Note: the PDK is modified. The flow below ran on IHP SG13G2 with a modified .lib file, in which the cells' delays, pin capacitances and power were randomly rescaled. The results are therefore not those of the original IHP SG13G2. The other PDK files (.lef, .gds, wire RC) are unchanged.

File: src/rtl/instr_fetch_unit_pkg.sv
// Shared types and constants for the instruction fetch unit.
// Holds the state encoding, the NOP word and the instruction field positions.
package instr_fetch_unit_pkg;

    localparam int XLEN = 32;
    localparam logic [XLEN-1:0] NOP_INSTR = 32'h0000_0013;

    localparam int OP_LSB = 0;
    localparam int F3_LSB = 12;
    localparam int F7_LSB = 25;

    typedef enum logic [1:0] {
        S_FETCH = 2'd0,
        S_WAIT  = 2'd1,
        S_ISSUE = 2'd2,
        S_HALT  = 2'd3
    } state_t;

endpackage

File: src/rtl/instr_fetch_unit_pc_next_calc.sv
// Next-PC arithmetic for the fetch stage.
// Selects the branch or sequential target and flags a non-word-aligned result.
module pc_next_calc
    import instr_fetch_unit_pkg::*;
(
    input  logic [XLEN-1:0] pc_i,
    input  logic [XLEN-1:0] immExt_i,
    input  logic            pcSrc_i,
    output logic [XLEN-1:0] next_o,
    output logic [XLEN-1:0] pcPlus4_o,
    output logic            misalign_o
);

    logic [XLEN-1:0] offset;

    assign offset     = pcSrc_i ? immExt_i : 32'd4;
    assign next_o     = pc_i + offset;
    assign pcPlus4_o  = pc_i + 32'd4;
    assign misalign_o = |next_o[1:0];

endmodule

File: src/rtl/instr_fetch_unit.sv
// Fetch stage: one memory request per instruction, holds the word until accepted.
// Stops for good on a misaligned target or a memory timeout until reset.
module instr_fetch_unit
    import instr_fetch_unit_pkg::*;
#(
    parameter logic [31:0] RESET_PC = 32'h0000_0000,
    parameter int unsigned TIMEOUT  = 16
) (
    input  logic        clk,
    input  logic        rst,
    input  logic        pcSrc,
    input  logic [31:0] immExt,
    input  logic        instrReady,
    input  logic [31:0] imemRdata,
    input  logic        imemValid,
    output logic        imemReq,
    output logic [31:0] imemAddr,
    output logic [31:0] instr,
    output logic [6:0]  op,
    output logic [2:0]  f3,
    output logic [6:0]  f7,
    output logic [31:0] pc,
    output logic [31:0] pcPlus4,
    output logic        instrValid,
    output logic        misaligned,
    output logic        busErr
);

    localparam logic [7:0] TIMEOUT_C = 8'(TIMEOUT);

    state_t      state_q, state_d;
    logic [31:0] pc_q, pc_d;
    logic [31:0] instr_q, instr_d;
    logic [7:0]  cnt_q, cnt_d;
    logic        req_q, req_d;
    logic        mis_q, mis_d;
    logic        bus_q, bus_d;

    logic [31:0] next_pc;
    logic        next_mis;
    logic [7:0]  cnt_inc;

    pc_next_calc u_pc_next (
        .pc_i       (pc_q),
        .immExt_i   (immExt),
        .pcSrc_i    (pcSrc),
        .next_o     (next_pc),
        .pcPlus4_o  (pcPlus4),
        .misalign_o (next_mis)
    );

    assign cnt_inc = cnt_q + 8'd1;

    // Out of reset FETCH spends one cycle arming the request register.
    always_comb begin
        state_d = state_q;
        pc_d    = pc_q;
        instr_d = instr_q;
        cnt_d   = cnt_q;
        req_d   = 1'b0;
        mis_d   = mis_q;
        bus_d   = bus_q;
        unique case (state_q)
            S_FETCH: begin
                cnt_d = 8'd0;
                if (req_q) begin
                    state_d = S_WAIT;
                end else begin
                    req_d = 1'b1;
                end
            end
            S_WAIT: begin
                if (imemValid) begin
                    instr_d = imemRdata;
                    state_d = S_ISSUE;
                end else begin
                    cnt_d = cnt_inc;
                    if (cnt_inc == TIMEOUT_C) begin
                        bus_d   = 1'b1;
                        state_d = S_HALT;
                    end
                end
            end
            S_ISSUE: begin
                if (instrReady) begin
                    if (next_mis) begin
                        mis_d   = 1'b1;
                        state_d = S_HALT;
                    end else begin
                        pc_d    = next_pc;
                        req_d   = 1'b1;
                        state_d = S_FETCH;
                    end
                end
            end
            S_HALT: begin
            end
            default: begin
            end
        endcase
    end

    always_ff @(posedge clk or posedge rst) begin
        if (rst) begin
            state_q <= S_FETCH;
            pc_q    <= RESET_PC;
            instr_q <= NOP_INSTR;
            cnt_q   <= 8'd0;
            req_q   <= 1'b0;
            mis_q   <= 1'b0;
            bus_q   <= 1'b0;
        end else begin
            state_q <= state_d;
            pc_q    <= pc_d;
            instr_q <= instr_d;
            cnt_q   <= cnt_d;
            req_q   <= req_d;
            mis_q   <= mis_d;
            bus_q   <= bus_d;
        end
    end

    assign imemReq    = req_q;
    assign imemAddr   = pc_q;
    assign instr      = instr_q;
    assign op         = instr_q[OP_LSB +: 7];
    assign f3         = instr_q[F3_LSB +: 3];
    assign f7         = instr_q[F7_LSB +: 7];
    assign pc         = pc_q;
    assign instrValid = (state_q == S_ISSUE);
    assign misaligned = mis_q;
    assign busErr     = bus_q;

endmodule

File: config.mk
export PLATFORM = ihp-sg13g2
export DESIGN_NAME = instr_fetch_unit
export DESIGN_NICKNAME = d
export VERILOG_FILES = /design/src/rtl/instr_fetch_unit_pkg.sv /design/src/rtl/instr_fetch_unit_pc_next_calc.sv /design/src/rtl/instr_fetch_unit.sv
export SDC_FILE = /design/constraint.sdc
export NUM_CORES = 1
export LEC_CHECK = 0
export ABC_AREA = 1
export BUFFER_PORTS_ARGS = -buffer_cell sg13g2_buf_4
export CORE_UTILIZATION = 56
export CTS_CLUSTER_SIZE = 7
export DETAILED_ROUTE_END_ITERATION = 12
export GPL_ROUTABILITY_DRIVEN = 0
export HOLD_SLACK_MARGIN = 0.06
export LIB_FILES = /design/modified/sg13g2_stdcell_typ_1p20V_25C.lib
export PLACE_DENSITY = 0.9
export SLEW_MARGIN = 30
export SYNTH_ARGS = -nofsm -noshare
export SYNTH_HDL_FRONTEND = slang
export SYNTH_SLANG_ARGS = --single-unit
File: constraint.sdc
create_clock -name clk -period 6.2 [get_ports clk]
set_input_delay 0.31 -clock clk [delete_from_list [all_inputs] [get_ports clk]]
set_output_delay 0.31 -clock clk [all_outputs]
set_load 0.02 [all_outputs]
File: ihp-sg13g2_excerpts/config.mk
# Excerpt of ihp-sg13g2/config.mk
# A value set with ?= is a default, which the design's own settings replace.
export DONT_USE_CELLS += \
sg13g2_lgcp_1 \
sg13g2_sighold \
sg13g2_slgcp_1 \
sg13g2_dfrbp_2
export IO_PLACER_V ?= Metal2
export IO_PLACER_H ?= Metal3
export CORE_MARGIN ?= 17.5
export PLACE_DENSITY ?= 0.65
export MIN_ROUTING_LAYER    ?= Metal2
export MAX_ROUTING_LAYER    ?= Metal5
File: ihp-sg13g2_excerpts/tech.lef
# Excerpt of ihp-sg13g2/lef/sg13g2_tech.lef
LAYER Metal1
  TYPE ROUTING ;
  DIRECTION HORIZONTAL ;
  PITCH 0.42 ;
  WIDTH 0.16 ;
END Metal1
LAYER Metal2
  TYPE ROUTING ;
  DIRECTION VERTICAL ;
  PITCH 0.48 ;
  WIDTH 0.20 ;
END Metal2
LAYER Metal3
  TYPE ROUTING ;
  DIRECTION HORIZONTAL ;
  PITCH 0.42 ;
  WIDTH 0.20 ;
END Metal3
LAYER Metal4
  TYPE ROUTING ;
  DIRECTION VERTICAL ;
  PITCH 0.48 ;
  WIDTH 0.20 ;
END Metal4
LAYER Metal5
  TYPE ROUTING ;
  DIRECTION HORIZONTAL ;
  PITCH 0.42 ;
  WIDTH 0.20 ;
END Metal5
# Excerpt of ihp-sg13g2/lef/sg13g2_stdcell.lef
SITE CoreSite
  CLASS CORE ;
  SIZE 0.48 BY 3.78 ;
END CoreSite
File: ihp-sg13g2_excerpts/setRC.tcl
# Excerpt of ihp-sg13g2/setRC.tcl
# kohm/um and pF/um, for estimates until the routed wires are extracted.
set_layer_rc -layer Metal2 -resistance 2.53519E-03 -capacitance 1.69121E-04
set_layer_rc -layer Metal3 -resistance 1.54329E-03 -capacitance 1.82832E-04
set_layer_rc -layer Metal4 -resistance 6.31424E-04 -capacitance 1.66454E-04
set_layer_rc -layer Metal5 -resistance 6.84051E-04 -capacitance 8.57431E-05
set_wire_rc -signal -resistance 2.07259E-03 -capacitance 1.73072E-04
set_wire_rc -clock -resistance 2.48603E-03 -capacitance 1.44812E-04
File: ihp-sg13g2_excerpts/modified/cells.lib
/* modified .lib: these are not the original PDK's values */
/* Excerpt of the modified library that the flow read. It holds, for a selection of cell families,
   the type with the most instances after synthesis (run 1). It also covers part of the worst setup
   path after synthesis (run 1). Delay tables are given for some arcs of that path, cut to the rows
   and columns near its slews and loads. Of an arc's conditions, only those that set its delay on
   the path are kept. Further tables are examples, with their first few index points only. Other
   cells, attributes and tables are omitted. */
/* /design/modified/sg13g2_stdcell_typ_1p20V_25C.lib (modified) */
library (sg13g2_stdcell_typ_1p20V_25C) {
  delay_model : table_lookup;
  capacitive_load_unit (1,pf);
  leakage_power_unit : "1pW";
  time_unit : "1ns";
  voltage_unit : "1V";
  input_threshold_pct_fall : 50;
  input_threshold_pct_rise : 50;
  nom_voltage : 1.2;
  output_threshold_pct_fall : 50;
  output_threshold_pct_rise : 50;
  slew_lower_threshold_pct_fall : 20;
  slew_lower_threshold_pct_rise : 20;
  slew_upper_threshold_pct_fall : 80;
  slew_upper_threshold_pct_rise : 80;
  power_lut_template (POWER_7x7ds1) {
    variable_1 : input_transition_time;
    variable_2 : total_output_net_capacitance;
  }
  lu_table_template (TIMING_DELAY_7x7ds1) {
    variable_1 : input_net_transition;
    variable_2 : total_output_net_capacitance;
  }
  power_lut_template (passive_POWER_7x1ds1) {
    variable_1 : input_transition_time;
  }
  cell (sg13g2_a21oi_1) {
    area : 9.072;
    cell_leakage_power : 293.061;
    pin (Y) {
      direction : "output";
      function : "!((A1*A2)+B1)";
      max_capacitance : 0.3;
      timing () {
        related_pin : "A1";
        timing_sense : negative_unate;
        timing_type : combinational;
        cell_rise (TIMING_DELAY_7x7ds1) {
          index_1 ("0.0186, 0.0966, 0.174");
          index_2 ("0.001, 0.0234, 0.039");
          values ( \
            "0.0717726, 0.273416, 0.411166", \
            "0.111151, 0.323078, 0.461477", \
            "0.132707, 0.364832, 0.504992" \
          );
        }
      }
      internal_power () {
        related_pin : "B1";
        rise_power (POWER_7x7ds1) {
          index_1 ("0.0186, 0.0966, 0.174");
          index_2 ("0.001, 0.0234");
          values ( \
            "0.00180792, 0.00216864", \
            "0.00176, 0.00196801", \
            "0.00188415, 0.00190629" \
          );
        }
      }
    }
    pin (A1) {
      direction : "input";
      capacitance : 0.00259197;
      rise_capacitance : 0.00256789;
      fall_capacitance : 0.00261605;
    }
    pin (A2) {
      direction : "input";
      capacitance : 0.00262256;
      rise_capacitance : 0.00266241;
      fall_capacitance : 0.00258272;
    }
    pin (B1) {
      direction : "input";
      capacitance : 0.00247533;
      rise_capacitance : 0.00253597;
      fall_capacitance : 0.0024147;
    }
  }
  cell (sg13g2_and3_1) {
    area : 12.7008;
    cell_leakage_power : 233.193;
    pin (X) {
      direction : "output";
      function : "(A*B*C)";
      max_capacitance : 0.3;
      timing () {
        related_pin : "A";
        timing_sense : positive_unate;
        timing_type : combinational;
        cell_rise (TIMING_DELAY_7x7ds1) {
          index_1 ("0.0186, 0.0966, 0.174");
          index_2 ("0.001, 0.0234, 0.039");
          values ( \
            "0.116871, 0.21516, 0.272312", \
            "0.15821, 0.257163, 0.31469", \
            "0.188304, 0.289253, 0.346807" \
          );
        }
      }
    }
    pin (A) {
      direction : "input";
      capacitance : 0.00263715;
      rise_capacitance : 0.00262974;
      fall_capacitance : 0.00264454;
    }
    pin (B) {
      direction : "input";
      capacitance : 0.00261499;
      rise_capacitance : 0.00265879;
      fall_capacitance : 0.00257118;
    }
    pin (C) {
      direction : "input";
      capacitance : 0.00262338;
      rise_capacitance : 0.00267967;
      fall_capacitance : 0.00256708;
    }
  }
  cell (sg13g2_buf_1) {
    area : 7.2576;
    cell_leakage_power : 246.007;
    pin (X) {
      direction : "output";
      function : "A";
      max_capacitance : 0.3;
      timing () {
        related_pin : "A";
        timing_sense : positive_unate;
        timing_type : combinational;
        cell_rise (TIMING_DELAY_7x7ds1) {
          index_1 ("0.0186, 0.0966, 0.174");
          index_2 ("0.001, 0.0234");
          values ( \
            "0.0581501, 0.134919", \
            "0.0970799, 0.174597", \
            "0.121432, 0.199811" \
          );
        }
      }
    }
    pin (A) {
      direction : "input";
      capacitance : 0.00196915;
      rise_capacitance : 0.00199468;
      fall_capacitance : 0.00194362;
    }
  }
  cell (sg13g2_dfrbpq_1) {
    area : 48.9888;
    cell_leakage_power : 678.986;
    pin (Q) {
      direction : "output";
      function : "IQ";
      max_capacitance : 0.3;
      timing () {
        related_pin : "CLK";
        timing_sense : non_unate;
        timing_type : rising_edge;
        cell_rise (TIMING_DELAY_7x7ds1) {
          index_1 ("0.0186, 0.0966, 0.174");
          index_2 ("0.039, 0.0648");
          values ( \
            "0.336387, 0.427662", \
            "0.38498, 0.4758", \
            "0.417412, 0.508218" \
          );
        }
      }
    }
    pin (CLK) {
      direction : "input";
      capacitance : 0.00249271;
      rise_capacitance : 0.00267242;
      fall_capacitance : 0.00228306;
      internal_power () {
        rise_power (passive_POWER_7x1ds1) {
          index_1 ("0.0186, 0.0966, 0.174");
          values ( \
            "0.0100526, 0.00970106, 0.00972508" \
          );
        }
      }
    }
    pin (D) {
      direction : "input";
      capacitance : 0.00127766;
      rise_capacitance : 0.00126858;
      fall_capacitance : 0.00128675;
    }
    pin (RESET_B) {
      direction : "input";
      capacitance : 0.00457799;
      rise_capacitance : 0.00458693;
      fall_capacitance : 0.00457054;
    }
    ff (IQ,IQN) {
      clear : "RESET_B'";
      clocked_on : "CLK";
      next_state : "D";
    }
  }
  cell (sg13g2_inv_1) {
    area : 5.4432;
    cell_leakage_power : 119.076;
    pin (Y) {
      direction : "output";
      function : "!(A)";
      max_capacitance : 0.3;
      timing () {
        related_pin : "A";
        timing_sense : negative_unate;
        timing_type : combinational;
        cell_rise (TIMING_DELAY_7x7ds1) {
          index_1 ("0.0186, 0.0966");
          index_2 ("0.001, 0.0234, 0.039");
          values ( \
            "0.0263228, 0.108668, 0.164015", \
            "0.0509868, 0.163045, 0.220598" \
          );
        }
      }
    }
    pin (A) {
      direction : "input";
      capacitance : 0.00341227;
      rise_capacitance : 0.00347385;
      fall_capacitance : 0.00335069;
    }
  }
  cell (sg13g2_mux2_1) {
    area : 18.144;
    cell_leakage_power : 450.8;
    pin (X) {
      direction : "output";
      function : "(!S*A0)+(S*A1)";
      max_capacitance : 0.3;
      timing () {
        related_pin : "A0";
        timing_sense : positive_unate;
        timing_type : combinational;
        cell_rise (TIMING_DELAY_7x7ds1) {
          index_1 ("0.0186, 0.0966");
          index_2 ("0.001, 0.0234, 0.039");
          values ( \
            "0.122865, 0.232691, 0.301725", \
            "0.178094, 0.288438, 0.357622" \
          );
        }
      }
    }
    pin (A0) {
      direction : "input";
      capacitance : 0.00322544;
      rise_capacitance : 0.00327469;
      fall_capacitance : 0.00317617;
    }
    pin (A1) {
      direction : "input";
      capacitance : 0.00334615;
      rise_capacitance : 0.0033952;
      fall_capacitance : 0.00329709;
    }
    pin (S) {
      direction : "input";
      capacitance : 0.00585836;
      rise_capacitance : 0.00591204;
      fall_capacitance : 0.00580467;
    }
  }
  cell (sg13g2_nand2_1) {
    area : 7.2576;
    cell_leakage_power : 116.994;
    pin (Y) {
      direction : "output";
      function : "!(A*B)";
      max_capacitance : 0.3;
    }
    pin (A) {
      direction : "input";
      capacitance : 0.0026262;
      rise_capacitance : 0.00266415;
      fall_capacitance : 0.00258824;
    }
    pin (B) {
      direction : "input";
      capacitance : 0.00271009;
      rise_capacitance : 0.00281739;
      fall_capacitance : 0.00260278;
    }
  }
  cell (sg13g2_nand2_2) {
    area : 10.8864;
    pin (Y) {
      direction : "output";
      function : "!(A*B)";
      max_capacitance : 0.6;
      timing () {
        related_pin : "A";
        timing_sense : negative_unate;
        timing_type : combinational;
        cell_fall (TIMING_DELAY_7x7ds1) {
          index_1 ("0.0186, 0.0966, 0.174");
          index_2 ("0.001, 0.0468");
          values ( \
            "0.0377522, 0.174742", \
            "0.0661833, 0.231044", \
            "0.0822248, 0.279946" \
          );
        }
      }
    }
    pin (A) {
      direction : "input";
      capacitance : 0.00508837;
      rise_capacitance : 0.00517264;
      fall_capacitance : 0.00500412;
    }
    pin (B) {
      direction : "input";
      capacitance : 0.00519895;
      rise_capacitance : 0.0054166;
      fall_capacitance : 0.00498129;
    }
  }
  cell (sg13g2_nor2_1) {
    area : 7.2576;
    cell_leakage_power : 107.801;
    pin (Y) {
      direction : "output";
      function : "!(A+B)";
      max_capacitance : 0.3;
      internal_power () {
        related_pin : "B";
        rise_power (POWER_7x7ds1) {
          index_1 ("0.0186, 0.0966, 0.174");
          index_2 ("0.001, 0.0234");
          values ( \
            "0.00272673, 0.00323673", \
            "0.0026249, 0.00292754", \
            "0.002813, 0.00290054" \
          );
        }
      }
    }
    pin (A) {
      direction : "input";
      capacitance : 0.00325353;
      rise_capacitance : 0.00322303;
      fall_capacitance : 0.00328402;
    }
    pin (B) {
      direction : "input";
      capacitance : 0.00312339;
      rise_capacitance : 0.00320226;
      fall_capacitance : 0.00304451;
    }
  }
  cell (sg13g2_nor2b_2) {
    area : 12.7008;
    pin (Y) {
      direction : "output";
      function : "!(A+!B_N)";
      max_capacitance : 0.6;
      timing () {
        related_pin : "A";
        timing_sense : negative_unate;
        timing_type : combinational;
        cell_rise (TIMING_DELAY_7x7ds1) {
          index_1 ("0.0186, 0.0966, 0.174");
          index_2 ("0.001, 0.0468, 0.078");
          values ( \
            "0.0270353, 0.146888, 0.226241", \
            "0.0451487, 0.177974, 0.25745", \
            "0.0542988, 0.207523, 0.288133" \
          );
        }
      }
    }
    pin (A) {
      direction : "input";
      capacitance : 0.00606867;
      rise_capacitance : 0.00623594;
      fall_capacitance : 0.0059014;
    }
    pin (B_N) {
      direction : "input";
      capacitance : 0.0028681;
      rise_capacitance : 0.00291577;
      fall_capacitance : 0.00282043;
    }
  }
  cell (sg13g2_o21ai_1) {
    area : 9.072;
    cell_leakage_power : 236.817;
    pin (Y) {
      direction : "output";
      function : "!((A1+A2)*B1)";
      max_capacitance : 0.3;
      timing () {
        related_pin : "A1";
        timing_sense : negative_unate;
        timing_type : combinational;
        cell_rise (TIMING_DELAY_7x7ds1) {
          index_1 ("0.0186, 0.0966");
          index_2 ("0.001, 0.0234");
          values ( \
            "0.070852, 0.237045", \
            "0.101069, 0.271394" \
          );
        }
      }
    }
    pin (A1) {
      direction : "input";
      capacitance : 0.00387728;
      rise_capacitance : 0.00398381;
      fall_capacitance : 0.00377076;
    }
    pin (A2) {
      direction : "input";
      capacitance : 0.00384169;
      rise_capacitance : 0.00405667;
      fall_capacitance : 0.00362671;
    }
    pin (B1) {
      direction : "input";
      capacitance : 0.00369107;
      rise_capacitance : 0.00379456;
      fall_capacitance : 0.00358759;
    }
  }
  cell (sg13g2_xnor2_1) {
    area : 14.5152;
    cell_leakage_power : 372.005;
    pin (Y) {
      direction : "output";
      function : "!(A^B)";
      max_capacitance : 0.3;
      timing () {
        related_pin : "B";
        timing_sense : positive_unate;
        timing_type : combinational;
        when : "A";
        cell_fall (TIMING_DELAY_7x7ds1) {
          index_1 ("0.0186, 0.0966, 0.174");
          index_2 ("0.001, 0.0234");
          values ( \
            "0.115104, 0.261104", \
            "0.166333, 0.316194", \
            "0.199597, 0.351309" \
          );
        }
      }
    }
    pin (A) {
      direction : "input";
      capacitance : 0.00730833;
      rise_capacitance : 0.00735147;
      fall_capacitance : 0.00726518;
    }
    pin (B) {
      direction : "input";
      capacitance : 0.0066148;
      rise_capacitance : 0.00664249;
      fall_capacitance : 0.00658711;
    }
  }
}
The following results are with the modified .lib, not the original.
### Word-level counts from Yosys, hierarchy flattened

Index checks and enable logic that the tools add are counted.

| word-level totals | value |
|---|---|
| register bits after elaboration | 77 |
| latch bits | 0 |
| bits in writable memories | 0 |
| bits in read-only memories | 0 |
| input port bits | 69 |
| word-level logic and storage cells | 42 |
| memories kept | 0 |

| operators by class | value |
|---|---|
| $add $sub $neg | 3 |
| multipliers | 0 |
| divide/modulo/power cells | 0 |
| magnitude comparators | 0 |
| eq/ne operators | 7 |
| shift operators | 0 |
| muxes and demuxes | 13 |
| bitwise gates (word level) | 2 |
| reductions and logical operators | 10 |

Operators by type and width:

| cell | count |
|---|---|
| adder 32 x 3 -> 32 bit (second input constant) | 1 |
| adder 32 bit | 1 |
| two-way mux 32 bit | 1 |
| one-hot mux 8 bit (2 select lines) | 1 |
| two-way mux 2 bit | 5 |
| AND reduction 3 bit | 3 |
| adder 8 x 1 -> 8 bit (second input constant) | 1 |
| equality test 8 x 5 -> 1 bit (second input constant) | 1 |
| two-way mux 8 bit | 1 |
| != test 2 bit (second input constant) | 3 |
| one-hot mux 2 bit (3 select lines) | 1 |
| AND reduction 2 bit | 2 |
| AND reduction 4 bit | 1 |
| two-way mux 1 bit | 3 |
| != test 3 bit (second input constant) | 1 |
| nonzero test 3 bit | 1 |
| equality test 2 x 1 -> 1 bit (second input constant) | 1 |
| equality test 2 bit (second input constant) | 1 |
| zero test 2 bit | 1 |
| inverter 1 bit | 2 |
| one-hot mux 1 bit (2 select lines) | 1 |
| nonzero test 2 bit | 1 |
| OR reduction 2 bit | 1 |

### Logic depth before layout (Yosys ltp)

Gate-level depths: netlist (run 1).

| depth | value |
|---|---|
| depth after elaboration | 6 |
| depth in mapped cells | 38 |

### By module

From an unflattened synthesis (run 1), not the netlist that was laid out.

| unflattened totals | value |
|---|---|
| cells, all modules | 799 |
| area, all modules | 9982.8 um^2 |

By module, submodules not included:

| module | instances | cells an instance | area an instance (um^2) | sequential area each (um^2) |
|---|---|---|---|---|
| instr_fetch_unit | 1 | 413 | 6493.7 | 3772.1 |
| pc_next_calc | 1 | 386 | 3489.1 | 0.0 |

### Least setup slack after synthesis (run 1)

No wires, ideal clock.

| timing | value |
|---|---|
| path type | reg2out |
| start point | register pc_q[2], in the netlist imemAddr[2] |
| end point | output pcPlus4[31] |
| arrival | 3.086 ns |
| data required time | 5.890 ns |
| slack | 2.804 ns |
| stages on the path, launching flop included | 30 |
| cell sequence | dfrbpq_1 -> inv_8 -> nor3_2 -> nand2_2 -> nor2b_2 -> nand2_2 -> nor2b_2 -> nand2_2 -> nor2b_2 -> nand2_2 -> nor2b_2 -> nand2_2 -> nor2b_2 -> nand2_2 -> nor2b_2 -> nand2_2 -> nor2b_2 -> nand2_2 -> nor3_2 -> nand2_2 -> nor2b_2 -> nand2_2 -> nor2_2 -> nand2_2 -> nor2b_2 -> nand2_2 -> nor2_2 -> nand2_2 -> xnor2_1 -> inv_1 |

| between the ends | value |
|---|---|
| cells in the longest elaborated chain, start to end | 1 |

RTL lines:

| what | RTL line | source |
|---|---|---|
| start: declaration | instr_fetch_unit.sv:32 | `logic [31:0] pc_q, pc_d;` |
| start signal: assignment | instr_fetch_unit.sv:114 | `pc_q <= pc_d;` |
| adder 32 x 3 -> 32 bit | instr_fetch_unit_pc_next_calc.sv:18 | `assign pcPlus4_o = pc_i + 32'd4;` |
| end: declaration | instr_fetch_unit.sv:23 | `output logic [31:0] pcPlus4,` |

Every way passes these cells.

### Worst setup path after layout (run 1)

Ends and elaborated chain as after synthesis.

### Use of the excerpt's cells after synthesis (run 1)

Cells by type:

| cell type | count | area of all instances (um^2) |
|---|---|---|
| nor2_1 | 137 | 994.3 |
| dfrbpq_1 | 77 | 3772.1 |
| buf_1 | 67 | 486.3 |
| inv_1 | 62 | 337.5 |
| a21oi_1 | 60 | 544.3 |
| mux2_1 | 29 | 526.2 |
| and3_1 | 26 | 330.2 |
| xnor2_1 | 24 | 348.4 |
| nand2_1 | 16 | 116.1 |
| nand2_2 | 13 | 141.5 |
| nor2b_2 | 9 | 114.3 |
| o21ai_1 | 9 | 81.6 |
| other types (17) | 163 | 1839.8 |
| all cells | 692 | 9632.6 |

### Slew, load and delay along the worst setup path after synthesis (run 1)

No wires, ideal clock.

| start of the path | value |
|---|---|
| path type | reg2out |
| launch clock arrival | 0.0000 ns |

Arcs:

| cell type | arc | edges | slew at the input (ns) | fanout | load (pF) | cell delay (ns) |
|---|---|---|---|---|---|---|
| dfrbpq_1 | CLK to Q | rise to rise | 0.0000 | 6 | 0.0588 | 0.3951 |
| inv_8 | A to Y | rise to fall | 0.3113 | 5 | 0.0357 | 0.0960 |
| nor3_2 | B to Y | fall to rise | 0.0762 | 3 | 0.0152 | 0.1295 |
| nand2_2 | A to Y | rise to fall | 0.1176 | 2 | 0.0125 | 0.1141 |
| nor2b_2 | A to Y | fall to rise | 0.0883 | 2 | 0.0120 | 0.0747 |
| nand2_2 | A to Y | rise to fall | 0.0685 | 2 | 0.0125 | 0.0948 |
| nor2b_2 | A to Y | fall to rise | 0.0775 | 2 | 0.0118 | 0.0713 |
| nand2_2 | A to Y | rise to fall | 0.0665 | 2 | 0.0125 | 0.0939 |
| nor2b_2 | A to Y | fall to rise | 0.0930 | 2 | 0.0120 | 0.0760 |
| nand2_2 | A to Y | rise to fall | 0.0692 | 2 | 0.0125 | 0.0951 |
| nor2b_2 | A to Y | fall to rise | 0.0776 | 2 | 0.0118 | 0.0714 |
| nand2_2 | A to Y | rise to fall | 0.0665 | 2 | 0.0125 | 0.0939 |
| (+6 left out) | n/a | n/a | n/a | n/a | n/a | n/a |
| nor3_2 | C to Y | fall to rise | 0.1078 | 3 | 0.0152 | 0.1218 |
| nand2_2 | A to Y | rise to fall | 0.1234 | 2 | 0.0125 | 0.1159 |
| nor2b_2 | A to Y | fall to rise | 0.0896 | 2 | 0.0120 | 0.0750 |
| nand2_2 | A to Y | rise to fall | 0.0687 | 2 | 0.0124 | 0.0947 |
| nor2_2 | B to Y | fall to rise | 0.0773 | 2 | 0.0120 | 0.0746 |
| nand2_2 | A to Y | rise to fall | 0.0664 | 2 | 0.0125 | 0.0938 |
| nor2b_2 | A to Y | fall to rise | 0.0770 | 2 | 0.0120 | 0.0716 |
| nand2_2 | A to Y | rise to fall | 0.0669 | 2 | 0.0124 | 0.0938 |
| nor2_2 | B to Y | fall to rise | 0.0769 | 2 | 0.0120 | 0.0745 |
| nand2_2 | A to Y | rise to fall | 0.0664 | 1 | 0.0066 | 0.0740 |
| xnor2_1 | B to Y | fall to fall | 0.0553 | 1 | 0.0034 | 0.1547 |
| inv_1 | A to Y | fall to rise | 0.0768 | 1 | 0.0200 | 0.1334 |

| end of the path | value |
|---|---|
| arrival | 3.0858 ns |
| data required time | 5.8900 ns |
| slack | 2.8042 ns |

The following results are with the modified .lib, not the original.
==> PnR_summary.wiki, run 1 <==
{| class="wikitable"
! Metric !! Value
|-
| Mapped Area || 9633 µm²
|-
| Overall track demand over capacity in global routing || 10.60%
|-
| Avg WL per Cell || 24.81 µm
|-
| Max_slew headroom || 87.09%
|-
| Number of tap instances || 0
|-
| CTS Root Buffer Type || sg13g2_buf_4
|-
| Worst vdd ir || 2.805 mV
|-
| Worst Clk Skew || 0.006834 ns
|-
| Number of primary I/O pins || 218
|-
| Number of input and output port buffers inserted || 217
|-
| Final clock period utilization by the worst path || 67.23%
|-
| Via count of the first global-routing pass || 4,958
|-
| TritonCTS clock tree || built
|-
| Mapped Nets || 761
|-
| Worst-Skew Late Latency || 0.38 ns
|-
| Cell types with the largest area share after synthesis || sg13g2_dfrbpq_1 (39%), sg13g2_nor2_1 (10%), sg13g2_a21oi_1 (5.7%)
|-
| Number of remaining DRC errors || 0
|-
| Hold path depth || 2
|-
| Predominant post-synthesis flop cell || sg13g2_dfrbpq_1
|-
| List of most frequent post-synthesis cells || sg13g2_nor2_1 (137), sg13g2_dfrbpq_1 (77), sg13g2_buf_1 (67)
|-
| Required time at the endpoint of the critical path || 5.89 ns
|-
| Average cell area after synthesis || 13.92 µm²
|-
| # Max-Cap Violations || 0
|-
| Die Wd || 166.2 µm
|-
| Total clock buffers created by CTS || 17
|-
| WP data arrival || 3.86 ns
|-
| Slew at the pin closest to its max-slew limit || 0.3238 ns
|-
| Area grow syn2layout || 30.76%
|-
| Violations in the final reports || max-fanout violations
|-
| Antenna violations before repair || 0
|-
| Instance area at placement || 12,180 µm²
|-
| Post-detailed-routing wire length || 21.71 mm
|-
| Share of synthesized area spent on multiplexers || 5.462%
|-
| Via count normalized by instance count || 5.512
|-
| Fraction of final layout cells sized beyond drive strength 1 || 30.97%
|-
| Sum of negative setup slack || 0 ns
|-
| Final number of hold-violating endpoints || 0
|-
| Post-cts gate resize count || 0
|-
| Share of the synthesized area in compound gates (AO/OA/AOI/OAI) || 7.948%
|-
| Clock net sink count || 77
|-
| Maximum fanout along the worst path || 6
|-
| Critical path launch point type || flop
|-
| Pwr dens || 223.2 nW/µm²
|-
| Pins over their fanout limit || 1
|-
| Number of nets in the final layout || 943
|-
| Post CTS Setup Buffer Count || 0
|-
| Drt initial violations || 308
|-
| Setup crit end kind || output port
|-
| Largest net degree at the start of global routing || 17
|-
| Hold Crit Class || in -> reg
|-
| Sequential element share of the synthesized area || 39.16%
|-
| Dominant combinational cell family by area after synthesis || simple AND/OR/NAND/NOR gates
|-
| Critical path's most frequent cell || sg13g2_nand2_2
|-
| # setup viols final || 0
|-
| GR Metal2 Demand/Resource || 26.63%
|-
| Fmax || 0.2399 GHz
|-
| Quantity of hold-fixing buffers added after cts || 0
|-
| Antenna cells || 0
|-
| Share of the synthesized area in the top cell type || 39.16%
|-
| Clock buffer depth || 2
|-
| TritonRoute pass-1 iters || 4
|-
| Vertical extent of the die || 166.2 µm
|-
| Clock transition time at the flip-flop clock pins of the worst setup and hold paths || 0.04 ns
|-
| Distinct cell type count after synthesis || 29
|-
| Most frequent cell after synthesis || sg13g2_nor2_1
|-
| Start point of the worst hold path || imemRdata[1]
|-
| Crit-path max cell delay || 0.39 ns
|-
| Overflow after GRT || 0
|-
| Crit Reg-Reg Startpoint || imemAddr[2]$_DFFE_PP0P_
|-
| Hold worst-path end || instr[1]$_DFFE_PP1P_
|-
| Routed vias || 4,823
|-
| Overall die area || 27,610 µm²
|-
| Wire length of the first global-routing pass || 33.89 mm
|-
| Row Count || 34
|-
| Total of warnings raised by yosys || 1
|-
| Startpoint-to-endpoint class of the critical path || reg -> out
|-
| Post-synthesis xor/xnor area fraction || 5.425%
|-
| Hpwl dp || 18.20 mm
|-
| Area share of and/or/nand/nor cells after synthesis || 29.01%
|-
| Gate Count Post-Synth || 692
|-
| GR Util Metal3 || 16.67%
|-
| Worst flop-to-flop path endpoint || imemAddr[28]$_DFFE_PP0P_
|-
| Largest area contributor in the netlist || sg13g2_dfrbpq_1
|-
| Global route hottest layer || Metal2
|-
| Synthesized flop and latch total || 77
|-
| Antenna viol nets, final || 0
|-
| Critical path buffers and inverters || 3
|-
| RSZ-0062 raised after global routing || false
|-
| Cell type group with the largest total delay on the critical path || simple AND/OR/NAND/NOR gates
|-
| Number of levels in the clock H-tree || 4
|-
| Area of all placed cells without fillers || 12,600 µm²
|-
| Metal4 Resource Use GR || 0.2957%
|-
| Pleak || 0.7796 µW
|-
| Filler Cells Inserted || 737
|-
| Worst R2R Path Depth || 34
|-
| Number of max-slew violations in the final report || 0
|-
| Final worst path period need || 4.168 ns
|-
| Core Box Area || 16,780 µm²
|-
| Starting density of the core || 57.41%
|-
| Worst-case register-to-register setup slack || 3.04 ns
|-
| Status || complete, but fails checks
|-
| Crit-path slowest cell || sg13g2_dfrbpq_1
|}
sequential cells by signal, indices dropped and copies added, names as in the netlist:
register and flops:
imemAddr 32, misaligned 1, cnt_q 8, busErr 1
instr 32, state_q 2, imemReq 1
cell type report:
cell class | count | area (µm²) | area share (%)
Clock buffer | 20 | 419.1 | 3.328
Sequential cell | 77 | 3772 | 29.95
Multi-Input combinational cell | 460 | 4609 | 36.59
Inverter | 67 | 399.2 | 3.169
Timing Repair Buffer | 251 | 3397 | 26.97
worst max path at each step:
stage	start	to	slack, ns	cells past startpoint
after floorplan	imemAddr[2]$_DFFE_PP0P_	pcPlus4[31]	2.80	29
after global placement	imemAddr[2]$_DFFE_PP0P_	pcPlus4[31]	2.56	30
after detailed placement	imemAddr[2]$_DFFE_PP0P_	pcPlus4[31]	2.41	30
after CTS	imemAddr[2]$_DFFE_PP0P_	pcPlus4[31]	2.00	30
after global routing	imemAddr[2]$_DFFE_PP0P_	pcPlus4[31]	1.62	30
final	imemAddr[2]$_DFFE_PP0P_	pcPlus4[31]	2.03	30
cells by family (layout without fill, tap and decap cells):
family                 after synthesis  after routing
AO/OA/AOI/OAI                       80             80
XOR/XNOR                            36             36
buffers and inverters              155            338
flip-flops                          77             77
multiplexers                        29             29
AND/OR/NAND/NOR                    315            315
metal layers:
metal	up-vias	routed length, µm	share of wire, %
Metal1	2580	-	-
Metal2	2168	11420	53
Metal3	75	9810	45
Metal4	0	482	2.2
Metal5	-	0	0
cells in the final DEF (no fill, tap or decap):
cell type,Yosys,final
sg13g2_a21o_1,9,9
sg13g2_a21oi_1,60,60
sg13g2_a221oi_1,1,1
sg13g2_a22oi_1,1,1
sg13g2_and3_1,26,26
sg13g2_buf_1,67,34
sg13g2_buf_2,2,3
sg13g2_buf_4,11,218
sg13g2_buf_8,8,16
sg13g2_dfrbpq_1,77,77
sg13g2_inv_1,62,62
sg13g2_inv_2,2,2
sg13g2_inv_4,1,1
sg13g2_inv_8,2,2
sg13g2_mux2_1,29,29
sg13g2_nand2_1,16,16
sg13g2_nand2_2,13,13
sg13g2_nand2b_1,6,6
sg13g2_nand3_1,5,5
sg13g2_nand3b_1,8,8
sg13g2_nor2_1,137,137
sg13g2_nor2_2,3,3
sg13g2_nor2b_1,44,44
sg13g2_nor2b_2,9,9
sg13g2_nor3_1,44,44
sg13g2_nor3_2,4,4
sg13g2_o21ai_1,9,9
sg13g2_xnor2_1,24,24
sg13g2_xor2_1,12,12
per-stage QoR:
step                      setup slack [ns]  std cells  power (µW)  hold slack [ns]  utilization, %
after detailed placement             2.406        855        2507           0.3549           72.57
after global routing                 1.624        875        2968          0.08962           75.06
final                                2.032        875        2811           0.1271           75.06
after floorplan                      2.804        692        1943           0.3269               -
after CTS                            1.997        875        2828           0.1175           75.06
after global placement               2.555        855        2466           0.3404           72.57
report_power, final:
| group | switching (µW) | internal, µW |
|---|---|---|
| logic | 723 | 725 |
| registers | 171 | 881 |
| clock network | 121 | 190 |
Note: power is estimated with default switching activity, not from simulation.
==> inputs of run 2 (changes only) <==
ABC_AREA = 0   (was 1)
CORE_UTILIZATION = 55   (was 56)
PLACE_DENSITY = 0.86   (was 0.9)
clock period = 4.2 ns   (was 6.2 ns; I/O delays follow)
The following results are with the modified .lib, not the original.
==> run 2 against run 1 <==
Effect of this change:
- the flow still finishes with violations (max-fanout violations)
- clock skew decreased by 0.00075 ns
- largest cell class unchanged
- cell area increased by 23%
- highest routed layer unchanged
- wire length rose by 35%
- non-clock buffer count grew 74
- critical path depth down 15
==> PnR_summary.wiki, run 2 <==
{| class="wikitable"
! Metric !! Value
|-
| Final worst path period need || 3.919 ns
|-
| Hold Crit Class || in -> reg
|-
| Mapped Area || 11,780 µm²
|-
| Number of remaining DRC errors || 0
|-
| Number of nets in the final layout || 1,179
|-
| Worst vdd ir || 7.118 mV
|-
| Average cell area after synthesis || 12.98 µm²
|-
| Pins over their fanout limit || 1
|-
| CTS Root Buffer Type || sg13g2_buf_8
|-
| Number of input and output port buffers inserted || 217
|-
| Fmax || 0.2552 GHz
|-
| Core Box Area || 20,960 µm²
|-
| Area grow syn2layout || 31.15%
|-
| Clock net sink count || 77
|-
| Commonest non-fill, non-tap cell in the layout || sg13g2_buf_4
|-
| Critical path launch point type || flop
|-
| Slew at the pin closest to its max-slew limit || 0.4457 ns
|-
| Final clock period utilization by the worst path || 93.30%
|-
| Multi-input logic area || 6710 µm²
|-
| Final core area utilization || 73.74%
|-
| Cell types with the largest area share after synthesis || sg13g2_dfrbpq_1 (32%), sg13g2_buf_1 (7.8%), sg13g2_xnor2_1 (7.1%)
|-
| Worst-case hold slack || 0.1320 ns
|-
| RSZ-0062 raised after global routing || false
|-
| Synthesized flop and latch total || 77
|-
| Overflow after GRT || 0
|-
| Fraction of final layout cells sized beyond drive strength 1 || 22.32%
|-
| Crit-path slowest cell || sg13g2_a221oi_1
|-
| Distinct cell type count after synthesis || 29
|-
| Most frequent cell after synthesis || sg13g2_buf_1
|-
| TritonRoute pass-1 iters || 4
|-
| Filler Cells Inserted || 995
|-
| Commonest cells after routing, fill and taps aside || sg13g2_buf_4 (217), sg13g2_buf_1 (97), sg13g2_o21ai_1 (90), sg13g2_nand2_1 (85), sg13g2_dfrbpq_1 (76)
|-
| Share of synthesized area spent on multiplexers || 4.619%
|-
| Max_slew headroom || 82.23%
|-
| Total of warnings raised by yosys || 1
|-
| Antenna cells || 0
|-
| Wire length of the first global-routing pass || 45.14 mm
|-
| Avg WL per Cell || 26.39 µm
|-
| Pleak || 0.9932 µW
|-
| Dominant combinational cell family by area after synthesis || simple AND/OR/NAND/NOR gates
|-
| Pwr dens || 310.3 nW/µm²
|-
| Setup WS pre-CTS || -0.0001315 ns
|-
| Clock transition time at the flip-flop clock pins of the worst setup and hold paths || 0.03 ns
|-
| Die Wd || 181.4 µm
|-
| Drt initial violations || 442
|-
| Post-detailed-routing wire length || 29.32 mm
|-
| Row Count || 38
|-
| Predominant post-synthesis flop cell || sg13g2_dfrbpq_1
|-
| Number of primary I/O pins || 218
|-
| Largest area contributor in the netlist || sg13g2_dfrbpq_1
|-
| Total clock buffers created by CTS || 17
|-
| Critical path's most frequent cell || sg13g2_o21ai_1
|-
| Overall track demand over capacity in global routing || 11.70%
|-
| Share of the synthesized area in the top cell type || 32.01%
|-
| Required time at the endpoint of the critical path || 4.36 ns
|-
| WP data arrival || 4.08 ns
|-
| Crit-path max cell delay || 0.38 ns
|-
| List of most frequent post-synthesis cells || sg13g2_buf_1 (127), sg13g2_o21ai_1 (90), sg13g2_nand2_1 (85)
|-
| Violations in the final reports || max-fanout violations
|-
| Share of the synthesized area in compound gates (AO/OA/AOI/OAI) || 17.58%
|-
| Area of all sequential standard cells || 3774 µm²
|-
| Antenna viol nets, final || 0
|-
| TritonCTS clock tree || built
|-
| Worst-Skew Late Latency || 0.33 ns
|-
| Via count of the first global-routing pass || 6,629
|-
| # setup viols final || 0
|-
| Area share of and/or/nand/nor cells after synthesis || 23.71%
|-
| Routed vias || 6,802
|-
| Final number of hold-violating endpoints || 0
|-
| Critical path, cell by cell || xor2_1 -> nand4_1 -> nand3_1 -> nand4_1 -> o21ai_1 -> or4_1 -> nand3_1 -> a221oi_1 -> o21ai_1 -> a221oi_1 -> buf_1 -> o21ai_1 -> a221oi_1 -> o21ai_1 -> xnor2_1
|-
| Status || complete, but fails checks
|-
| # Max-Cap Violations || 0
|-
| Vertical extent of the die || 181.4 µm
|-
| Number of levels in the clock H-tree || 4
|-
| Sequential element share of the synthesized area || 32.01%
|-
| Via count normalized by instance count || 6.122
|-
| Mapped Nets || 977
|-
| Antenna violations before repair || 0
|-
| Largest net degree at the start of global routing || 17
|-
| Startpoint-to-endpoint class of the critical path || reg -> reg
|-
| Maximum fanout along the worst path || 8
|-
| Starting density of the core || 56.22%
|-
| Overall die area || 32,900 µm²
|-
| Minimum setup slack in the final design || 0.2813 ns
|-
| Number of tap instances || 0
|-
| Critical path buffers and inverters || 1
|-
| Gate Count Post-Synth || 908
|-
| Cell type group with the largest total delay on the critical path || compound AO/OA/AOI/OAI gates
|-
| Post-synthesis xor/xnor area fraction || 10.96%
|-
| Worst Clk Skew || 0.006088 ns
|-
| Hpwl dp || 23.24 mm
|-
| Setup crit end kind || flop
|-
| Sum of negative setup slack || 0 ns
|-
| Number of max-slew violations in the final report || 0
|-
| Clock buffer depth || 2
|}
==> run 2: power by group <==
group | switching [µW] | internal, µW | total (µW)
Sequential | 227 | 1290 | 1520
Clock | 227 | 542 | 770
Combinational | 1350 | 1160 | 2510
==> run 2: cells by family (layout without fill, tap and decap cells) <==
logic type                after synthesis  count (layout)
and+or+nand+nor                       324             324
AOI/OAI and AO/OA                     206             206
buffers and inverters                 182             385
xor gates and xnor gates               89              89
DFF                                    77              77
muxes                                  30              30
==> run 2: worst register-to-register path: cells and delay by family, from the launching register on <==
family / cells / stage delay, ns
DFF: 1 / 0.37
buffers and inverters: 1 / 0.21
AOI/OAI and AO/OA: 7 / 1.63
xor gates and xnor gates: 2 / 0.42
and+or+nand+nor: 5 / 1.12
==> run 2: timing repair <==
action / in CTS / in global routing
hold endpoints to repair: 3 / 0
setup endpoints to repair: 2 / 9
setup buffers: 2 / 19
pin swaps: 1 / 15
resized for setup: 1 / 4
hold buffers: 3 / 0
==> run 2: final cells by class <==
type | instances | area share [%]
repair buffers | 325 | 25.72
multi-input cells | 649 | 43.41
inverters | 40 | 1.421
clock buffers | 20 | 5.025
flip-flops and latches | 77 | 24.42
==> run 2: metrics by stage <==
| stage | instances | power, µW | instance area [µm²] |
|---|---|---|---|
| floorplan | 908 | 2987 | 11780 |
| global placement | 1067 | 3923 | 14450 |
| detailed placement | 1067 | 3976 | 14450 |
| CTS | 1092 | 4775 | 15300 |
| global route | 1111 | 5043 | 15460 |
| finish | 1111 | 4796 | 15460 |
==> run 2: worst paths after layout <==
path	from	endpoint	slack, ns	depth (start not counted)
worst max-delay path	imemAddr[14]$_DFFE_PP0P_	imemAddr[31]$_DFFE_PP0P_	0.28	15
worst min-delay path	instrReady	misaligned$_DFFE_PP0P_	0.13	3
worst max register to register	imemAddr[14]$_DFFE_PP0P_	imemAddr[31]$_DFFE_PP0P_	0.28	15
worst min register to register	instr[1]$_DFFE_PP1P_	instr[1]$_DFFE_PP1P_	0.38	2
max in group asynchronous	rst	misaligned$_DFFE_PP0P_	2.79	7
min in group asynchronous	rst	imemAddr[13]$_DFFE_PP0P_	0.21	2
==> run 2: metal layers <==
metal   up-vias  global-route usage (%)  wire length (µm)
Metal1     3492                       -                 -
Metal2     3122                   29.63             15020
Metal3      188                   18.35             13320
Metal4        0                  0.1093               974
Metal5        -                       0                 0
==> inputs of run 3 (changes only) <==
CORE_UTILIZATION = 59   (was 55)
PLACE_DENSITY = 0.91   (was 0.86)
clock period = 4.9 ns   (was 4.2 ns; I/O delays follow)
The following results are with the modified .lib, not the original.
==> run 3 against run 2 <==
Effect of this change:
- critical path depth decreased by 1
- flip-flop and latch count is the same
- worst setup slack better by 0.093 ns
- cell count shrank 2.4%
- sequential power decreased by 14%
- clock power is 14% lower
- power down 15%
- clock-buffer cell count unchanged
- critical endpoint is now imemAddr[29]$_DFFE_PP0P_
- cell area shrank 1.6%
- wire length down 0.28%
- core utilization increased by 3.6 points
- the run still ends with max-fanout violations unresolved
==> PnR_summary.wiki, run 3 (synthesis gave the netlist of run 2 again) <==
{| class="wikitable"
! Metric !! Value
|-
| Violations in the final reports || max-fanout violations
|-
| Clock net sink count || 77
|-
| Routed length on Metal2 || 14.75 mm
|-
| Minimum setup slack in the final design || 0.3744 ns
|-
| Internal Pwr Total || 2549 µW
|-
| Commonest cells after routing, fill and taps aside || sg13g2_buf_4 (217), sg13g2_o21ai_1 (90), sg13g2_nand2_1 (85), sg13g2_buf_1 (80), sg13g2_dfrbpq_1 (77)
|-
| Wire length of the first global-routing pass || 45.01 mm
|-
| Sum of negative setup slack || 0 ns
|-
| Fraction of power spent switching nets || 37.56%
|-
| Commonest non-fill, non-tap cell in the layout || sg13g2_buf_4
|-
| Worst-Skew Late Latency || 0.33 ns
|-
| Avg WL per Cell || 26.97 µm
|-
| Final number of hold-violating endpoints || 0
|-
| Status || complete, but fails checks
|-
| Critical path launch point type || flop
|-
| Number of remaining DRC errors || 0
|-
| Maximum fanout along the worst path || 8
|-
| Starting density of the core || 59.91%
|-
| Startpoint-to-endpoint class of the critical path || reg -> reg
|-
| Antenna violations before repair || 0
|-
| Capture point of the worst path || imemAddr[29]$_DFFE_PP0P_
|-
| Fmax || 0.2210 GHz
|-
| Post-detailed-routing wire length || 29.24 mm
|-
| Filler Cells Inserted || 854
|-
| Required time at the endpoint of the critical path || 5.05 ns
|-
| Instance area at placement || 14,420 µm²
|-
| Pins over their fanout limit || 1
|-
| Routed vias || 6,770
|-
| Metal4 Routed Length || 1.146 mm
|-
| Fraction of final layout cells sized beyond drive strength 1 || 21.96%
|-
| Area grow syn2layout || 29.05%
|-
| Largest net degree at the start of global routing || 17
|-
| Worst Clk Skew || 0.003740 ns
|-
| Slew at the pin closest to its max-slew limit || 0.5220 ns
|-
| Number of nets in the final layout || 1,152
|-
| Pwr dens || 268.5 nW/µm²
|-
| Worst flop-to-flop path endpoint || imemAddr[29]$_DFFE_PP0P_
|-
| Row Count || 37
|-
| Worst-case hold slack || 0.1078 ns
|-
| Overall die area || 31,090 µm²
|-
| Via count of the first global-routing pass || 6,566
|-
| Setup WS pre-CTS || 0.2457 ns
|-
| Vertical extent of the die || 176.3 µm
|-
| Number of primary I/O pins || 218
|-
| Die Wd || 176.3 µm
|-
| Overflow after GRT || 0
|-
| Clock share of power || 16.2%
|-
| Worst vdd ir || 3.345 mV
|-
| Total power || 4083 µW
|-
| Clock buffer depth || 2
|-
| Crit Reg-Reg Startpoint || imemAddr[0]$_DFFE_PP0P_
|-
| Sequential share of power || 31.9%
|-
| Setup crit end kind || flop
|-
| Hold Crit Class || in -> reg
|-
| Area of all placed cells without fillers || 15,210 µm²
|-
| CTS Root Buffer Type || sg13g2_buf_8
|-
| Final worst path period need || 4.526 ns
|-
| Number of tap instances || 0
|-
| Via count normalized by instance count || 6.245
|-
| Launching element of the worst setup path || imemAddr[0]$_DFFE_PP0P_
|-
| Share of power burned in combinational logic || 51.9%
|-
| WP data arrival || 4.68 ns
|-
| TritonCTS clock tree || built
|-
| # Max-Cap Violations || 0
|-
| Switching pwr || 1533 µW
|-
| Pleak || 0.8527 µW
|-
| Number of max-slew violations in the final report || 0
|-
| Antenna cells || 0
|-
| # setup viols final || 0
|-
| Drt initial violations || 477
|-
| Worst R2R Path Depth || 14
|-
| Max_slew headroom || 79.18%
|-
| Number of input and output port buffers inserted || 217
|-
| Quantity of hold-fixing buffers added after cts || 0
|-
| Core Box Area || 19,670 µm²
|-
| Worst-case register-to-register setup slack || 0.37 ns
|-
| TritonRoute pass-1 iters || 5
|-
| Final clock period utilization by the worst path || 92.36%
|-
| Multi-input logic area || 6702 µm²
|-
| Routed length on Metal3 || 13.31 mm
|-
| Antenna viol nets, final || 0
|-
| Area of all sequential standard cells || 3772 µm²
|-
| Hpwl dp || 23.33 mm
|-
| Total clock buffers created by CTS || 17
|-
| Overall track demand over capacity in global routing || 12.47%
|-
| Clock transition time at the flip-flop clock pins of the worst setup and hold paths || 0.03 ns
|-
| Number of levels in the clock H-tree || 4
|}
==> run 3: how the worst min path moves through the flow <==
stage	slack [ns]	cells past startpoint	start	end
floorplan	0.34	1	imemRdata[0]	instr[0]$_DFFE_PP1P_
global placement	0.35	2	misaligned$_DFFE_PP0P_	misaligned$_DFFE_PP0P_
detailed placement	0.37	2	instr[0]$_DFFE_PP1P_	instr[0]$_DFFE_PP1P_
CTS	0.1	2	imemRdata[1]	instr[1]$_DFFE_PP1P_
global route	0.09	2	imemRdata[1]	instr[1]$_DFFE_PP1P_
finish	0.11	2	imemRdata[1]	instr[1]$_DFFE_PP1P_
==> run 3: per-layer routing <==
layer | global-route usage, % | share of wire (%) | vias to the layer above
Metal5 | 0 | 0.10 | -
Metal1 | - | - | 3433
Metal4 | 0.1020 | 3.9 | 4
Metal3 | 19.68 | 46 | 219
Metal2 | 31.37 | 50 | 3114
==> run 3: worst max-delay path, cell delays in order, from the launching register on <==
cell             delay [ns]
sg13g2_dfrbpq_1        0.31
sg13g2_a22oi_1         0.39
sg13g2_o21ai_1         0.18
sg13g2_a21o_1          0.28
sg13g2_a221oi_1        0.31
sg13g2_o21ai_1         0.20
sg13g2_or4_1           0.29
sg13g2_o21ai_1         0.25
sg13g2_a221oi_1        0.34
sg13g2_a221oi_1        0.57
sg13g2_nand3_1         0.24
sg13g2_a21o_1          0.28
sg13g2_a221oi_1        0.37
sg13g2_a21o_1          0.23
sg13g2_nand4_1         0.11
==> run 3: power by group through the flow <==
| stage | registers [µW] | clock network [µW] | logic, µW |
|---|---|---|---|
| after floorplan | 1340 | 0 | 1220 |
| after global placement | 1290 | 0 | 2070 |
| after detailed placement | 1300 | 0 | 2100 |
| after CTS | 1300 | 666 | 2130 |
| after global routing | 1330 | 691 | 2280 |
| final | 1300 | 661 | 2120 |
==> run 3: repair_timing <==
| item | 4_1_cts | 5_1_grt |
|---|---|---|
| setup buffers | 0 | 2 |
| resized for setup | 0 | 0 |
| endpoints found under the setup margin | 0 | 3 |
==> run 3: area by class of cell <==
cell class | instances | area share [%]
clock buffers | 20 | 5.106
inverters | 40 | 1.432
multi-input cells | 649 | 44.07
flip-flops and latches | 77 | 24.80
repair buffers | 298 | 24.59
==> run 3: per-stage QoR <==
stage | utilization (%) | instances
6_report | 77.32 | 1084
5_1_grt | 77.32 | 1084
4_1_cts | 77.23 | 1082
3_5_place_dp | 73.29 | 1062
3_3_place_gp | 73.29 | 1062
2_1_floorplan | - | 908
